## src/rtl/rr_grant_sequencer_pkg.sv

```systemverilog
// Shared definitions for the round-robin grant sequencer.
//   arb_state_t : sequencer FSM state encoding (IDLE, READY, BUSY)
//   idx_width() : width of a client index for a given client count
//   next_idx()  : successor of an index modulo a client count
package rr_grant_sequencer_pkg;

  // Largest supported client count and the index width that covers it.
  localparam int MAX_N   = 16;
  localparam int MAX_IDW = 4;

  typedef enum logic [1:0] {
    IDLE  = 2'd0,
    READY = 2'd1,
    BUSY  = 2'd2
  } arb_state_t;

  // Owner index width; a single-client count still needs one bit.
  function automatic int idx_width(input int n);
    return (n < 2) ? 1 : $clog2(n);
  endfunction

  // (idx + 1) mod n, computed one bit wider than any legal index so the
  // increment of the top index cannot wrap before the compare with n.
  function automatic logic [MAX_IDW:0] next_idx(input logic [MAX_IDW:0] idx,
                                                input logic [MAX_IDW:0] n);
    logic [MAX_IDW:0] inc;
    inc = idx + (MAX_IDW+1)'(1);
    return (inc >= n) ? '0 : inc;
  endfunction

endpackage

```

## src/rtl/rr_grant_sequencer_pick.sv

```systemverilog
// Combinational rotate-priority picker.
//   req     in  N    request vector, bit i belongs to client i
//   ptr     in  IDW  client that has highest priority this round
//   winner  out IDW  first requesting client searching ptr, ptr+1, ..., wrapping
//   any_req out 1    at least one request bit is set
module rr_pick
  import rr_grant_sequencer_pkg::*;
#(
  parameter int N   = 4,
  parameter int IDW = idx_width(N)
) (
  input  logic [N-1:0]   req,
  input  logic [IDW-1:0] ptr,
  output logic [IDW-1:0] winner,
  output logic           any_req
);

  logic [MAX_IDW:0] cand;
  logic             found;

  // Walk the candidates in round-robin order starting at ptr; the first
  // requesting candidate wins and later ones are ignored.
  always_comb begin
    winner = '0;
    found  = 1'b0;
    cand   = (MAX_IDW+1)'(ptr);
    for (int k = 0; k < N; k++) begin
      if (!found && req[cand[IDW-1:0]]) begin
        winner = cand[IDW-1:0];
        found  = 1'b1;
      end
      cand = next_idx(cand, (MAX_IDW+1)'(N));
    end
  end

  assign any_req = |req;

endmodule

```

## src/rtl/rr_grant_sequencer.sv

```systemverilog
// Central round-robin sequencer granting one shared resource to N clients
// over a four-phase req/ack handshake.
//   clk       in  1    rising-edge clock
//   rst       in  1    synchronous active-high reset
//   req       in  N    per-client request
//   ack       out N    per-client acknowledge, one-hot or zero
//   sel       out IDW  current owner index, meaningful while sel_valid is high
//   sel_valid out 1    high in READY and BUSY
//   busy      out 1    high in BUSY
//   overrun   out 1    sticky: the owner held the grant beyond MAX_HOLD cycles
// Every output comes straight from a flop; req only reaches next-state logic.
module rr_grant_sequencer
  import rr_grant_sequencer_pkg::*;
#(
  parameter int N        = 4,
  parameter int IDW      = idx_width(N),
  parameter int MAX_HOLD = 15,
  parameter int CW       = 8
) (
  input  logic           clk,
  input  logic           rst,
  input  logic [N-1:0]   req,
  output logic [N-1:0]   ack,
  output logic [IDW-1:0] sel,
  output logic           sel_valid,
  output logic           busy,
  output logic           overrun
);

  arb_state_t     state_q, state_d;
  logic [IDW-1:0] ptr_q, ptr_d;
  logic [IDW-1:0] sel_q, sel_d;
  logic           sel_valid_q, sel_valid_d;
  logic [N-1:0]   ack_q, ack_d;
  logic           busy_q, busy_d;
  logic [CW-1:0]  hold_cnt_q, hold_cnt_d;
  logic           overrun_q, overrun_d;

  logic [IDW-1:0] pick_winner;
  logic           pick_any;
  logic [IDW:0]   sel_inc;

  rr_pick #(
    .N   (N),
    .IDW (IDW)
  ) u_pick (
    .req     (req),
    .ptr     (ptr_q),
    .winner  (pick_winner),
    .any_req (pick_any)
  );

  // One extra bit so sel = N-1 increments to N instead of wrapping to 0
  // before the modulo compare.
  assign sel_inc = {1'b0, sel_q} + (IDW+1)'(1);

  always_comb begin
    state_d     = state_q;
    ptr_d       = ptr_q;
    sel_d       = sel_q;
    sel_valid_d = sel_valid_q;
    ack_d       = ack_q;
    busy_d      = busy_q;
    hold_cnt_d  = hold_cnt_q;
    overrun_d   = overrun_q;
    unique case (state_q)
      IDLE: begin
        if (pick_any) begin
          sel_d       = pick_winner;
          sel_valid_d = 1'b1;
          state_d     = READY;
        end
      end
      // Grant unconditionally: a request withdrawn during READY still sees
      // one ack cycle and is released from BUSY on the following edge.
      READY: begin
        ack_d      = N'(1) << sel_q;
        busy_d     = 1'b1;
        hold_cnt_d = '0;
        state_d    = BUSY;
      end
      BUSY: begin
        if (!req[sel_q]) begin
          ack_d       = '0;
          busy_d      = 1'b0;
          sel_valid_d = 1'b0;
          // The released owner becomes lowest priority for the next round.
          ptr_d       = (sel_inc == (IDW+1)'(N)) ? '0 : sel_inc[IDW-1:0];
          state_d     = IDLE;
        end else if (hold_cnt_q == CW'(MAX_HOLD)) begin
          // Advisory only; the owner keeps the grant.
          overrun_d = 1'b1;
        end else begin
          hold_cnt_d = hold_cnt_q + CW'(1);
        end
      end
      default: begin
        state_d = IDLE;
      end
    endcase
  end

  always_ff @(posedge clk) begin
    if (rst) begin
      state_q     <= IDLE;
      ptr_q       <= '0;
      sel_q       <= '0;
      sel_valid_q <= 1'b0;
      ack_q       <= '0;
      busy_q      <= 1'b0;
      hold_cnt_q  <= '0;
      overrun_q   <= 1'b0;
    end else begin
      state_q     <= state_d;
      ptr_q       <= ptr_d;
      sel_q       <= sel_d;
      sel_valid_q <= sel_valid_d;
      ack_q       <= ack_d;
      busy_q      <= busy_d;
      hold_cnt_q  <= hold_cnt_d;
      overrun_q   <= overrun_d;
    end
  end

  assign ack       = ack_q;
  assign sel       = sel_q;
  assign sel_valid = sel_valid_q;
  assign busy      = busy_q;
  assign overrun   = overrun_q;

endmodule

```

## config.mk

```make
export PLATFORM = asap7
export DESIGN_NAME = rr_grant_sequencer
export DESIGN_NICKNAME = d
export VERILOG_FILES = /design/src/rtl/rr_grant_sequencer_pkg.sv /design/src/rtl/rr_grant_sequencer_pick.sv /design/src/rtl/rr_grant_sequencer.sv
export SDC_FILE = /design/constraint.sdc
export NUM_CORES = 1
export LEC_CHECK = 0
export BUFFER_PORTS_ARGS = -buffer_cell BUFx2_ASAP7_75t_R
export CAP_MARGIN = 10
export CELL_PAD_IN_SITES_DETAIL_PLACEMENT = 1
export CELL_PAD_IN_SITES_GLOBAL_PLACEMENT = 2
export CORE_ASPECT_RATIO = 1.2
export CORE_MARGIN = 1.2
export CORE_UTILIZATION = 37
export CORNER = WC
export DETAILED_ROUTE_END_ITERATION = 10
export GPL_TIMING_DRIVEN = 0
export PLACE_DENSITY = 0.77
export SLEW_MARGIN = 20
export SYNTH_ARGS = -nofsm -noshare
export SYNTH_HDL_FRONTEND = slang
export SYNTH_SLANG_ARGS = --single-unit
```

## constraint.sdc

```tcl
# times in ps, capacitances in fF
create_clock -name clk -period 530 [get_ports clk]
set_input_delay 0 -clock clk [delete_from_list [all_inputs] [get_ports clk]]
set_output_delay 0 -clock clk [all_outputs]
set_load 0.5 [all_outputs]
```

## Word level (Yosys, flattened, before mapping)

Cells that the tools add are included.

- Flip-flop bits (word level): 21
- Bits in latches: 0
- RAM bits: 0
- Bits in read-only memories: 0
- Input port bits: 6
- Output and inout bits: 9
- Logic and storage cells: 81
- Memories kept: 0

- Add/sub/neg operators: 5
- Multipliers: 0
- Divide/modulo/power cells: 0
- Magnitude comparators: 8
- Equality and inequality tests: 8
- Shifts and indexed selects: 1
- Muxes and demuxes: 33
- Bitwise gates (word level): 1
- Reductions and logical operators: 17

Operator list:

| operator | number |
|---|---|
| 2-bit two-way mux | 8 |
| 8-bit two-way mux | 2 |
| 8-bit case mux with 2 select lines | 1 |
| 5-bit by 3-bit >= comparator with 1-bit output, second input constant | 3 |
| 2-bit by 3-bit < comparator with 1-bit output, second input constant | 5 |
| 5-bit by 1-bit adder with 5-bit output, second input constant | 2 |
| 1-bit binary-select mux with 2-bit select | 5 |
| 1-bit two-way mux | 10 |
| 5-bit two-way mux | 2 |
| 3-bit AND reduction | 3 |
| 8-bit by 1-bit adder with 8-bit output, second input constant | 1 |
| 8-bit by 4-bit equality test with 1-bit output, second input constant | 1 |
| 2-bit != test, second input constant | 4 |
| 4-bit case mux with 2 select lines | 1 |
| 2-bit AND reduction | 4 |
| 2-bit by 1-bit adder with 3-bit output, second input constant | 2 |
| 2-bit case mux with 3 select lines | 1 |
| 4-bit two-way mux | 1 |
| 1-bit case mux with 2 select lines | 2 |
| 2-bit nonzero test | 2 |
| 4-bit OR reduction | 1 |
| 1-bit by 2-bit << shifter with 4-bit output, first input constant | 1 |
| 3-bit equality test, second input constant | 1 |
| 1-bit logical AND | 3 |
| 5 further kinds | 7 |

## Longest topological paths before layout

Gate-level depths: netlist (run 1).

- Depth after elaboration: 13
- Gate-level depth with buffers: 8
- Mapped depth without buffers: 5

## Hierarchy

A second synthesis (run 1) with hierarchy kept.

- Cells, all modules: 158
- Area total of the unflattened synthesis: 18.123 um^2

By module, submodules not included:

| module | times used | cells each | area an instance (um^2) | sequential area each (um^2) |
|---|---|---|---|---|
| rr_grant_sequencer | 1 | 144 | 16.869 | 6.124 |
| rr_pick | 1 | 14 | 1.254 | 0.000 |

## Worst setup path before layout (run 1)

Ideal clock, no wire load.

- Path type: register -> register
- From: reg sel_q[0] (netlist: sel[0])
- To: reg hold_cnt_q[4]
- Library setup time: 26.8 ps
- Arrival: 376.8 ps
- Data required time: 503.2 ps
- Slack: 126.3 ps
- Stages on the path, launching flop included: 9
- Buffers on the path: 3
- Clock period less this slack: 403.7 ps
- Cell sequence: DFFHQNx1 BUFx12f INVx6 OA211x2 OR4x1 BUFx6f OAI21x1 OA211x2 BUFx6f

- Cells in the longest elaborated chain, start to end: 4

Ends and longest elaborated chain:

| item | RTL line | text |
|---|---|---|
| from (decl) | rr_grant_sequencer.sv:32 | `logic [IDW-1:0] sel_q, sel_d;` |
| from (signal assigned) | rr_grant_sequencer.sv:116 | `sel_q <= sel_d;` |
| 1-bit binary-select mux with 2-bit select | rr_grant_sequencer.sv:83 | `if (!req[sel_q]) begin` |
| 1-bit two-way mux (implied by the code) | rr_grant_sequencer.sv:83 |  |
| 2-bit != test (no source line) | n/a |  |
| 3-bit AND reduction (no source line) | n/a |  |
| to (signal assigned) | rr_grant_sequencer.sv:120 | `hold_cnt_q <= hold_cnt_d;` |
| to (decl) | rr_grant_sequencer.sv:36 | `logic [CW-1:0] hold_cnt_q, hold_cnt_d;` |

No other way between the ends. The select of a mux whose other input is x is not followed.
A chain may end at the register's enable or synchronous reset.

## Worst setup path after layout (run 1)

- From: reg sel_q[0] (netlist: sel[0])
- To: reg hold_cnt_q[5]

Same word-level chain as after synthesis.

==> out/metrics.cfg, run 1 <==
[status]
status=finished clean

[synth]
ys_warn_count=1
synth_seq_cells=21
postSynth.asyncResetShare_pct=0
ys_types=26
synth.avg_cell_area_sq_um=0.126
synth_area_leaders=DFFHQNx1, OA211x2, AND2x2
yosysTopAreaCell=DFFHQNx1
yosysTopAreaCellShare_pct=35.1
ys.flop_type=DFFHQNx1
syn_inst=138
yosys-top-cells-count=DFFHQNx1, INVx1, OA211x2, AND2x2, NAND2x1
synth_area_sq_um=17.4
synth-seq-area-share_pct=35.1
yosysMostFrequentCell=DFFHQNx1
syn_nets=144

[critical_path]
crit_chain=BUFx12f, INVx6, OA211x2, OR4x1, BUFx6f, OAI21x1, OA211x2, BUFx6f
critPathMaxFanout=10
critPathLaunchType=register
arrival_ps=481
cpMaxStageDelayCell=DFFHQNx1
end_kind=register
critical_path_class=reg2reg
critPathBufInv=4
slowest_delay_ps=102
path_delay_family=compound AO/OA/AOI/OAI gates
required_ps=586

[pwr]
p_int_mw=0.0629
seqPwrFrac_pct=48.4
pwr-share-clk_pct=25.7
p_switching_mw=0.0246
p_per_area_nw_per_um2=4250
sw_frac_of_total_pct=28.0
vdd_ir_drop_max_mv=0.749
p_leak_nw=283
combinationalPowerShare_pct=26.0

[timing]
fin_hold_ws_ps=10.7
setup_viol=0
worstMarginPinSlew_ps=96.5
min_period_ps=425
relSlewSlack_pct=69.8
timing.final.crit_share_pct=80.2
slew_viol_final=0
tns_ps=0
max_freq_mhz=2350
rsz0062_at_grt=no
hold_viol=0
fin_worst_skew_ps=6.32

[clock_network]
cts.sinks=21
cts_buffers=3
clockRootBuffer=BUFx2
clockBufferDepth=2
clock_latency_ps=72
post-cts-setup-buffers=0
cts.clk_slew.worst_paths_ps=59
cts_tree=built
htree_levels=1

[worst_hold_path]
hold_path_class=in2reg

[drt]
detail_route.wl_per_cell_um=1.46
drc=0
drt_first_pass_iters=2
drt_iter0_drc=24
ant_nets=0
dr_total_vias=1230
avgViaCountPerCell=5.77
finalWirelength_um=310

[layout]
syn_to_final_growth_pct=18.6
n_fill_cell=331
final_nets=166
diodes=0
layout-drive-gt1-share_pct=42.1

[floorplanning]
coreArea_sq_um=45.3
num_rows=27
start_util_pct=38.5
die_x_um=8.66
die_area_sq_um=85.9
pin_count=15
die_y_um=9.92

[grt]
grt_pass1_vias=1222
grt.overflow.total=0
grt_max_degree=13
grt_pass1_wl_um=524
grt_usage_pct=4.70

[placement]
port_buffers=13
place_congestion=0.477
dp_hpwl_um=234

[run]
drv_cap=0

[registers in the layout, summed over array words and instances (netlist names)]
register    cells
hold_cnt_q      8
ack             4
ptr_q           2
sel             2
state_q         2
busy            1
overrun         1
sel_valid       1
[per-stage QoR]
step	area (sq um)	std cells	setup slack (ps)	power [mW]	utilization (%)
floorplan	17.4	138	126	0.0620	-
global placement	19.9	205	112	0.0664	44.1
detailed placement	19.9	205	112	0.0667	44.1
CTS	20.7	213	104	0.0888	45.6
global route	20.7	213	89.3	0.0915	45.6
finish	20.7	213	105	0.0878	45.6
[power groups by stage]
stage | Combinational, mW | Clock, mW | Sequential [mW]
floorplan | 0.0183 | 0 | 0.0438
global placement | 0.0224 | 0 | 0.0440
detailed placement | 0.0226 | 0 | 0.0440
CTS | 0.0230 | 0.0233 | 0.0425
global route | 0.0242 | 0.0246 | 0.0426
finish | 0.0228 | 0.0225 | 0.0424
[layer usage]
layer / global-route usage (%) / wire length [um] / part of all wire (%)
M2: 8.99 / 121 / 39
M4: 0.895 / 11 / 3.5
M6: 0 / 0 / 0
M5: 2.36 / 15 / 4.8
M7: 0 / 0 / 0
M3: 10.4 / 161 / 52
[layout make-up]
type	instances	area (sq um)	share of cell area (%)
multi-input cells	83	8.66	41.9
flip-flops and latches	21	6.12	29.6
plain buffers	15	1.74	8.40
well taps	54	1.57	7.62
repair buffers	17	1.24	6.00
inverters	19	0.904	4.38
clock buffers	4	0.423	2.05
[what timing repair did]
item                                   in CTS  in global routing
endpoints found under the hold margin       6                  0
resized for setup                           0                  0
hold buffers                                4                  0
[placed cells by master (no fill, tap or decap)]
master    Yosys  final
AND2x2       11     11
BUFx2         7     27
XNOR2x2       1      1
BUFx10        0      1
OR4x1         2      2
NOR3x1        1      1
AO32x1        6      6
OR3x1         8      8
OA211x2      12     12
BUFx3         1      1
DFFHQNx1     21     21
OAI22x1       1      1
INVx1        18     18
BUFx12f       1      1
INVx6         1      1
OR4x2         1      1
NAND3x1       3      3
AOI21x1       4      4
BUFx6f        6      6
OR2x2         3      3
NOR2x1        3      3
AO21x1        5      5
AND3x1        2      2
OAI21x1       8      8
AND4x1        1      1
OA21x2        2      2
NAND2x1       9      9
[path summary, 6_finish.rpt]
kind / slack [ps] / depth (start not counted) / startpoint / endpoint
setup / recovery: 105 / 8 / sel[0]$_SDFFE_PP0P_ / hold_cnt_q[5]$_SDFFE_PP0P_
hold / removal: 11 / 5 / rst / sel_valid$_SDFFE_PP0P_
setup reg to reg: 105 / 8 / sel[0]$_SDFFE_PP0P_ / hold_cnt_q[5]$_SDFFE_PP0P_
hold reg to reg: 98 / 2 / overrun$_SDFFE_PP0P_ / overrun$_SDFFE_PP0P_
[worst min-delay path: stages]
cell and delay [ps]:
BUFx2 19, BUFx2 23, BUFx2 27, NOR2x1 14
AO21x1 30
[cell families (layout without fill, tap and decap cells)]
group / Yosys count / count (layout) / share of synthesized area [%]
XOR/XNOR: 1 / 1 / 0.921
flip-flops: 21 / 21 / 35.1
AND/OR/NAND/NOR: 44 / 44 / 24.2
AO/OA/AOI/OAI: 38 / 38 / 24.6
buffers and inverters: 34 / 55 / 15.1
No activity file was read; power rests on OpenSTA's default activity.
==> run 2: changes to the inputs <==
--- a/config.mk
+++ b/config.mk
@@ -5,6 +5,7 @@
 export SDC_FILE = /design/constraint.sdc
 export NUM_CORES = 1
 export LEC_CHECK = 0
+export ABC_AREA = 1
 export BUFFER_PORTS_ARGS = -buffer_cell BUFx2_ASAP7_75t_R
 export CAP_MARGIN = 10
 export CELL_PAD_IN_SITES_DETAIL_PLACEMENT = 1
@@ -15,7 +16,7 @@
 export CORNER = WC
 export DETAILED_ROUTE_END_ITERATION = 10
 export GPL_TIMING_DRIVEN = 0
-export PLACE_DENSITY = 0.77
+export PLACE_DENSITY = 0.78
 export SLEW_MARGIN = 20
 export SYNTH_ARGS = -nofsm -noshare
 export SYNTH_HDL_FRONTEND = slang
==> constraint.sdc (replaced) <==
# times in ps, capacitances in fF
create_clock -name clk -period 420 [get_ports clk]
set_input_delay 0 -clock clk [delete_from_list [all_inputs] [get_ports clk]]
set_output_delay 0 -clock clk [all_outputs]
set_load 0.5 [all_outputs]
==> run 2 against run 1 <==
  * Count of clock-buffer cells in the layout unchanged
  * Largest cell class unchanged
  * Synthesized area up 19%
  * Routed wire length up 21%
  * Total power grew 57%
  * Highest routed layer unchanged
==> out/metrics.cfg, run 2 <==
[layout]
layout_common_cells=INVx1, NAND2x1, BUFx2, AOI21x1, DFFHQNx1
regArea_sq_um=6.12
syn_to_final_growth_pct=17.6
final_core_util_pct=46.3
final_nets=210
layout-drive-gt1-share_pct=28.1
top_register=hold_cnt_q
stdcell_area_sq_um=24.5
n_fill_cell=388
diodes=0
layout_commonest_cell=INVx1
multi_input_area_sq_um=12.6
largest_reg_flops=8

[drt]
drt_iter0_drc=8
drc=0
finalWirelength_um=374
detail_route.wl_per_cell_um=1.43
avgViaCountPerCell=5.51
ant_nets=0
drt_first_pass_iters=2
dr_total_vias=1438

[timing]
fin_worst_skew_ps=8.85
slew_viol_final=0
hold_viol=0
worstMarginPinSlew_ps=103
fin_ws_ps=25.0
setup_viol=0
max_freq_mhz=2530
min_period_ps=395
rsz0062_at_grt=no
relSlewSlack_pct=67.7
timing.final.crit_share_pct=94.0
tns_ps=0

[worst_hold_path]
min_to=sel[1]$_SDFFE_PP0P_
min_from=req[2]
holdPathStages=5
hold_path_class=in2reg

[floorplanning]
die_y_um=10.6
coreArea_sq_um=52.9
die_area_sq_um=98.1
start_util_pct=39.4
die_x_um=9.25
pin_count=15
num_rows=29

[critical_path]
critPathBufInv=3
critical_path_class=reg2reg
critPathLaunchType=register
cpMaxStageDelayCell=DFFHQNx1
cp.depth=9
required_ps=471
r2r-end=hold_cnt_q[4]$_SDFFE_PP0P_
r2r_slack_ps=25
path_delay_family=simple AND/OR/NAND/NOR gates
critPathMaxFanout=9
r2r-start=hold_cnt_q[0]$_SDFFE_PP0P_
arrival_ps=446
crit_chain=NOR2x2, NAND2x2, INVx1, NAND2x1, AOI21x1, BUFx6f, INVx4, NAND2x1, AOI21x1
end_kind=register
slowest_delay_ps=115
reg2reg_depth=9

[status]
status=finished clean

[clock_network]
cts-resized-gates=0
clockBufferDepth=2
cts.clk_slew.worst_paths_ps=57
clock_latency_ps=73
clockRootBuffer=BUFx2
cts.sinks=21
htree_levels=1
cts_buffers=3
cts_tree=built

[synth]
synth-adder-area-share_pct=0
ys_types=27
yosysTopAreaCell=DFFHQNx1
synth_compound_area_share_pct=27.0
yosys-top-cells-count=INVx1, NAND2x1, AOI21x1, DFFHQNx1, NOR2x1
synth.avg_cell_area_sq_um=0.114
synth_seq_cells=21
synth_area_leaders=DFFHQNx1, AOI21x1, NAND2x1
synth-seq-area-share_pct=29.4
syn_nets=188
syn_inst=182
yosysTopAreaCellShare_pct=29.4
yosysMostFrequentCell=INVx1
yosys.area_share.xor_xnor_pct=2.31
postSynth.asyncResetShare_pct=0
ys.flop_type=DFFHQNx1
synth_comb_area_leader=simple AND/OR/NAND/NOR gates
ys_warn_count=1
synth_simple_gate_area_share_pct=31.4
synth_area_sq_um=20.8

[grt]
grt_pass1_wl_um=652
grt.overflow.total=0
grt_pass1_vias=1515
grt_max_degree=14
grt_usage_pct=5.11

[placement]
place_worst_setup_slack_ps=2.71
port_buffers=13
place_congestion=0.533
place_area_sq_um=23.4
dp_hpwl_um=320

[pwr]
power.total_mw=0.138
vdd_ir_drop_max_mv=1.57
p_leak_nw=287
p_per_area_nw_per_um2=5630

[run]
drv_cap=0

[run 2: layer usage]
metal  global-route usage [%]  wire (um)  vias to the layer above  part of all wire (%)
M5                       1.55          9                        0                   2.4
M1                          -          -                      616                     -
M4                       1.23         14                       15                   3.7
M3                       12.5        213                       46                    57
M2                       9.10        136                      761                    36
M6                          0          0                        0                     0
M7                          0          0                        -                     0
[run 2: cell families after synthesis]
| group | count (synthesis) |
|---|---|
| AO/OA/AOI/OAI | 51 |
| flip-flops | 21 |
| XOR/XNOR | 3 |
| buffers and inverters | 38 |
| AND/OR/NAND/NOR | 69 |
[run 2: cell type report]
type,count,share of cell area [%]
buffer,6,2.21
clock buffer,4,2.68
tap,58,6.91
inverter,32,6.14
sequential,21,25.0
timing repair buffer,17,5.36
multi-input combinational,123,51.7
[run 2: power by group]
part	leakage (nW)	switching, mW	internal (mW)
Combinational	219	0.0264	0.0181
Sequential	55.1	0.00213	0.0512
Clock	12.7	0.0152	0.0244
[run 2: tightest hold or removal path: cells and delay by family]
kind            cells  cell delay, ps
simple gates        2              47
buf+inv             1              28
compound gates      2              31
[run 2: timing repair]
action                     in CTS  in global routing
hold endpoints to repair        8                  0
hold buffers                    3                  0
setup buffers                   1                  0
setup endpoints to repair       4                  0
[run 2: worst max path at each step]
stage | slack [ps] | end | startpoint
floorplan | 37 | hold_cnt_q[7]$_SDFFE_PP0P_ | hold_cnt_q[0]$_SDFFE_PP0P_
global placement | 6 | hold_cnt_q[6]$_SDFFE_PP0P_ | hold_cnt_q[0]$_SDFFE_PP0P_
detailed placement | 3 | hold_cnt_q[4]$_SDFFE_PP0P_ | hold_cnt_q[0]$_SDFFE_PP0P_
CTS | 26 | hold_cnt_q[4]$_SDFFE_PP0P_ | hold_cnt_q[0]$_SDFFE_PP0P_
global route | 10 | hold_cnt_q[4]$_SDFFE_PP0P_ | hold_cnt_q[0]$_SDFFE_PP0P_
finish | 25 | hold_cnt_q[4]$_SDFFE_PP0P_ | hold_cnt_q[0]$_SDFFE_PP0P_
[run 2: through the flow]
step / hold WS (ps) / instances
floorplan: 53.6 / 182
CTS: 6.07 / 261
global route: 6.11 / 261
global placement: 63.1 / 253
detailed placement: 64.2 / 253
finish: 6.58 / 261
==> run 3: changes to the inputs <==
--- a/config.mk
+++ b/config.mk
@@ -5,7 +5,6 @@
 export SDC_FILE = /design/constraint.sdc
 export NUM_CORES = 1
 export LEC_CHECK = 0
-export ABC_AREA = 1
 export BUFFER_PORTS_ARGS = -buffer_cell BUFx2_ASAP7_75t_R
 export CAP_MARGIN = 10
 export CELL_PAD_IN_SITES_DETAIL_PLACEMENT = 1
@@ -16,7 +15,7 @@
 export CORNER = WC
 export DETAILED_ROUTE_END_ITERATION = 10
 export GPL_TIMING_DRIVEN = 0
-export PLACE_DENSITY = 0.78
+export PLACE_DENSITY = 0.77
 export SLEW_MARGIN = 20
 export SYNTH_ARGS = -nofsm -noshare
 export SYNTH_HDL_FRONTEND = slang
==> run 3 against run 2 <==
  * Non-clock buffer count increased by 17
  * Worst setup slack worse by 13 ps
  * Count of clock-buffer cells in the layout did not move
  * First-iteration DRC count increased by 110%
  * Design area decreased by 14%
  * Die area down 12%
  * Hold slack improved by 3.6 ps
  * Flip-flop and latch count is the same
  * Fmax decreased by 3.2%
  * Clock skew shrank 2.7 ps
  * Routed wire length is 12% lower
  * Critical endpoint is now hold_cnt_q[3]$_SDFFE_PP0P_
  * Largest cell class unchanged
  * Largest power group unchanged
==> out/metrics.cfg, run 3 (synthesis gave the netlist of run 1 again) <==
[critical_path]
slowest_delay_ps=92
arrival_ps=469
required_ps=481
critPathMaxFanout=7
cp_common_cell=BUFx6f
crit_chain=BUFx6f, NAND2x1, OA211x2, OR4x1, BUFx6f, OAI21x1, OA211x2, BUFx6f
reg2reg_depth=8
critPathLaunchType=register
critical_path_class=reg2reg
end_kind=register
cpMaxStageDelayCell=DFFHQNx1

[drt]
drc=0
drt_iter0_drc=17
ant_nets=0
drt_first_pass_iters=2
finalWirelength_um=328
avgViaCountPerCell=5.66
detail_route.wl_per_cell_um=1.48
dr_total_vias=1250

[floorplanning]
coreArea_sq_um=45.3
die_area_sq_um=85.9
pin_count=15
start_util_pct=38.5
die_y_um=9.92
num_rows=27
die_x_um=8.66

[layout]
fin_cells=221
layout-drive-gt1-share_pct=44.9
syn_to_final_growth_pct=20.5
multi_input_area_sq_um=8.66
regArea_sq_um=6.12
layout_commonest_cell=BUFx2
layout_common_cells=BUFx2, DFFHQNx1, INVx1
diodes=0
n_fill_cell=333
final_nets=174
top_register=hold_cnt_q
largest_reg_flops=8

[grt]
grt_max_degree=13
grt_pass1_wl_um=536
grt.overflow.total=0
grt_pass1_vias=1250
grt_usage_pct=4.80

[timing]
fin_ws_ps=11.8
relSlewSlack_pct=70.6
worstMarginPinSlew_ps=93.9
min_period_ps=408
hold_viol=0
fin_worst_skew_ps=6.12
slew_viol_final=0
max_freq_mhz=2450
setup_viol=0
timing.final.crit_share_pct=97.2

[clock_network]
clockBufferDepth=2
cts.sinks=21
clock_latency_ps=72
cts.clk_slew.worst_paths_ps=59
htree_levels=1
cts_tree=built
clockRootBuffer=BUFx2
cts_buffers=3

[pwr]
p_per_area_nw_per_um2=5420
vdd_ir_drop_max_mv=1.02
p_leak_nw=275

[worst_hold_path]
hold_path_class=in2reg
holdPathStages=5

[placement]
place_worst_setup_slack_ps=2.35
dp.cells=205
dp_hpwl_um=234
port_buffers=13
place_congestion=0.477

[run]
drv_cap=0

[status]
status=finished clean

==> run 3: cell types whose count changed in the layout (fill, tap and decap cells not counted), sizes merged, moves of 6 or more <==
| cell | change |
|---|---|
| BUF | +17 |
| AO32 | +6 |
| OA21 | -8 |
| AOI21 | -18 |
| NAND2 | -20 |
| OA211 | +12 |
| INV | -13 |
| NOR2 | -16 |
==> run 3: critical path: cells and delay by family (launching register included) <==
family,cells,cell delay (ps)
AND/OR/NAND/NOR,2,87
buffers and inverters,3,96
AO/OA/AOI/OAI,3,121
flip-flops,1,92
==> run 3: worst paths after layout <==
kind / start / end / slack, ps
max: sel[1]$_SDFFE_PP0P_ / hold_cnt_q[3]$_SDFFE_PP0P_ / 12
min: rst / sel_valid$_SDFFE_PP0P_ / 10
max reg2reg: sel[1]$_SDFFE_PP0P_ / hold_cnt_q[3]$_SDFFE_PP0P_ / 12
min reg2reg: overrun$_SDFFE_PP0P_ / overrun$_SDFFE_PP0P_ / 98
==> run 3: metrics by stage <==
stage	total power, mW	cell area, sq um	TNS [ps]	utilization (%)	hold slack (ps)
global placement	0.0837	19.9	0	44.1	40.2
detailed placement	0.0840	19.9	0	44.1	41.5
global route	0.118	21.0	-0.0757	46.4	7.56
CTS	0.113	20.9	0	46.2	7.39
finish	0.114	21.0	0	46.4	10.2
floorplan	0.0782	17.4	0	-	34.6
==> run 3: what timing repair did <==
| action | 4_1_cts | 5_1_grt |
|---|---|---|
| setup endpoints to repair | 4 | 6 |
| hold endpoints to repair | 6 | 0 |
| resized for setup | 1 | 0 |
| setup buffers | 3 | 8 |
| hold buffers | 4 | 0 |
| pin swaps | 1 | 7 |
| gates cloned | 1 | 0 |
==> run 3: final cells by class <==
type	count	area share (%)
tap	54	7.50
clock buffer	4	2.01
inverter	19	4.31
sequential	21	29.2
multi-input combinational	83	41.3
buffer	11	5.69
timing repair buffer	29	10.1
==> run 3: power breakdown <==
group / total, mW / switching [mW] / internal, mW
sequential: 0.0534 / 0.00237 / 0.0509
clock: 0.0286 / 0.0150 / 0.0136
combinational: 0.0319 / 0.0146 / 0.0170
total: 0.114 / 0.0320 / 0.0816
==> run 3: per-layer routing <==
layer | up-vias | track usage (%) | wire length [um]
M1 | 522 | - | -
M2 | 683 | 9.20 | 128
M3 | 30 | 10.7 | 175
M4 | 15 | 0.895 | 8
M5 | 0 | 2.36 | 16
M6 | 0 | 0 | 0
M7 | - | 0 | 0
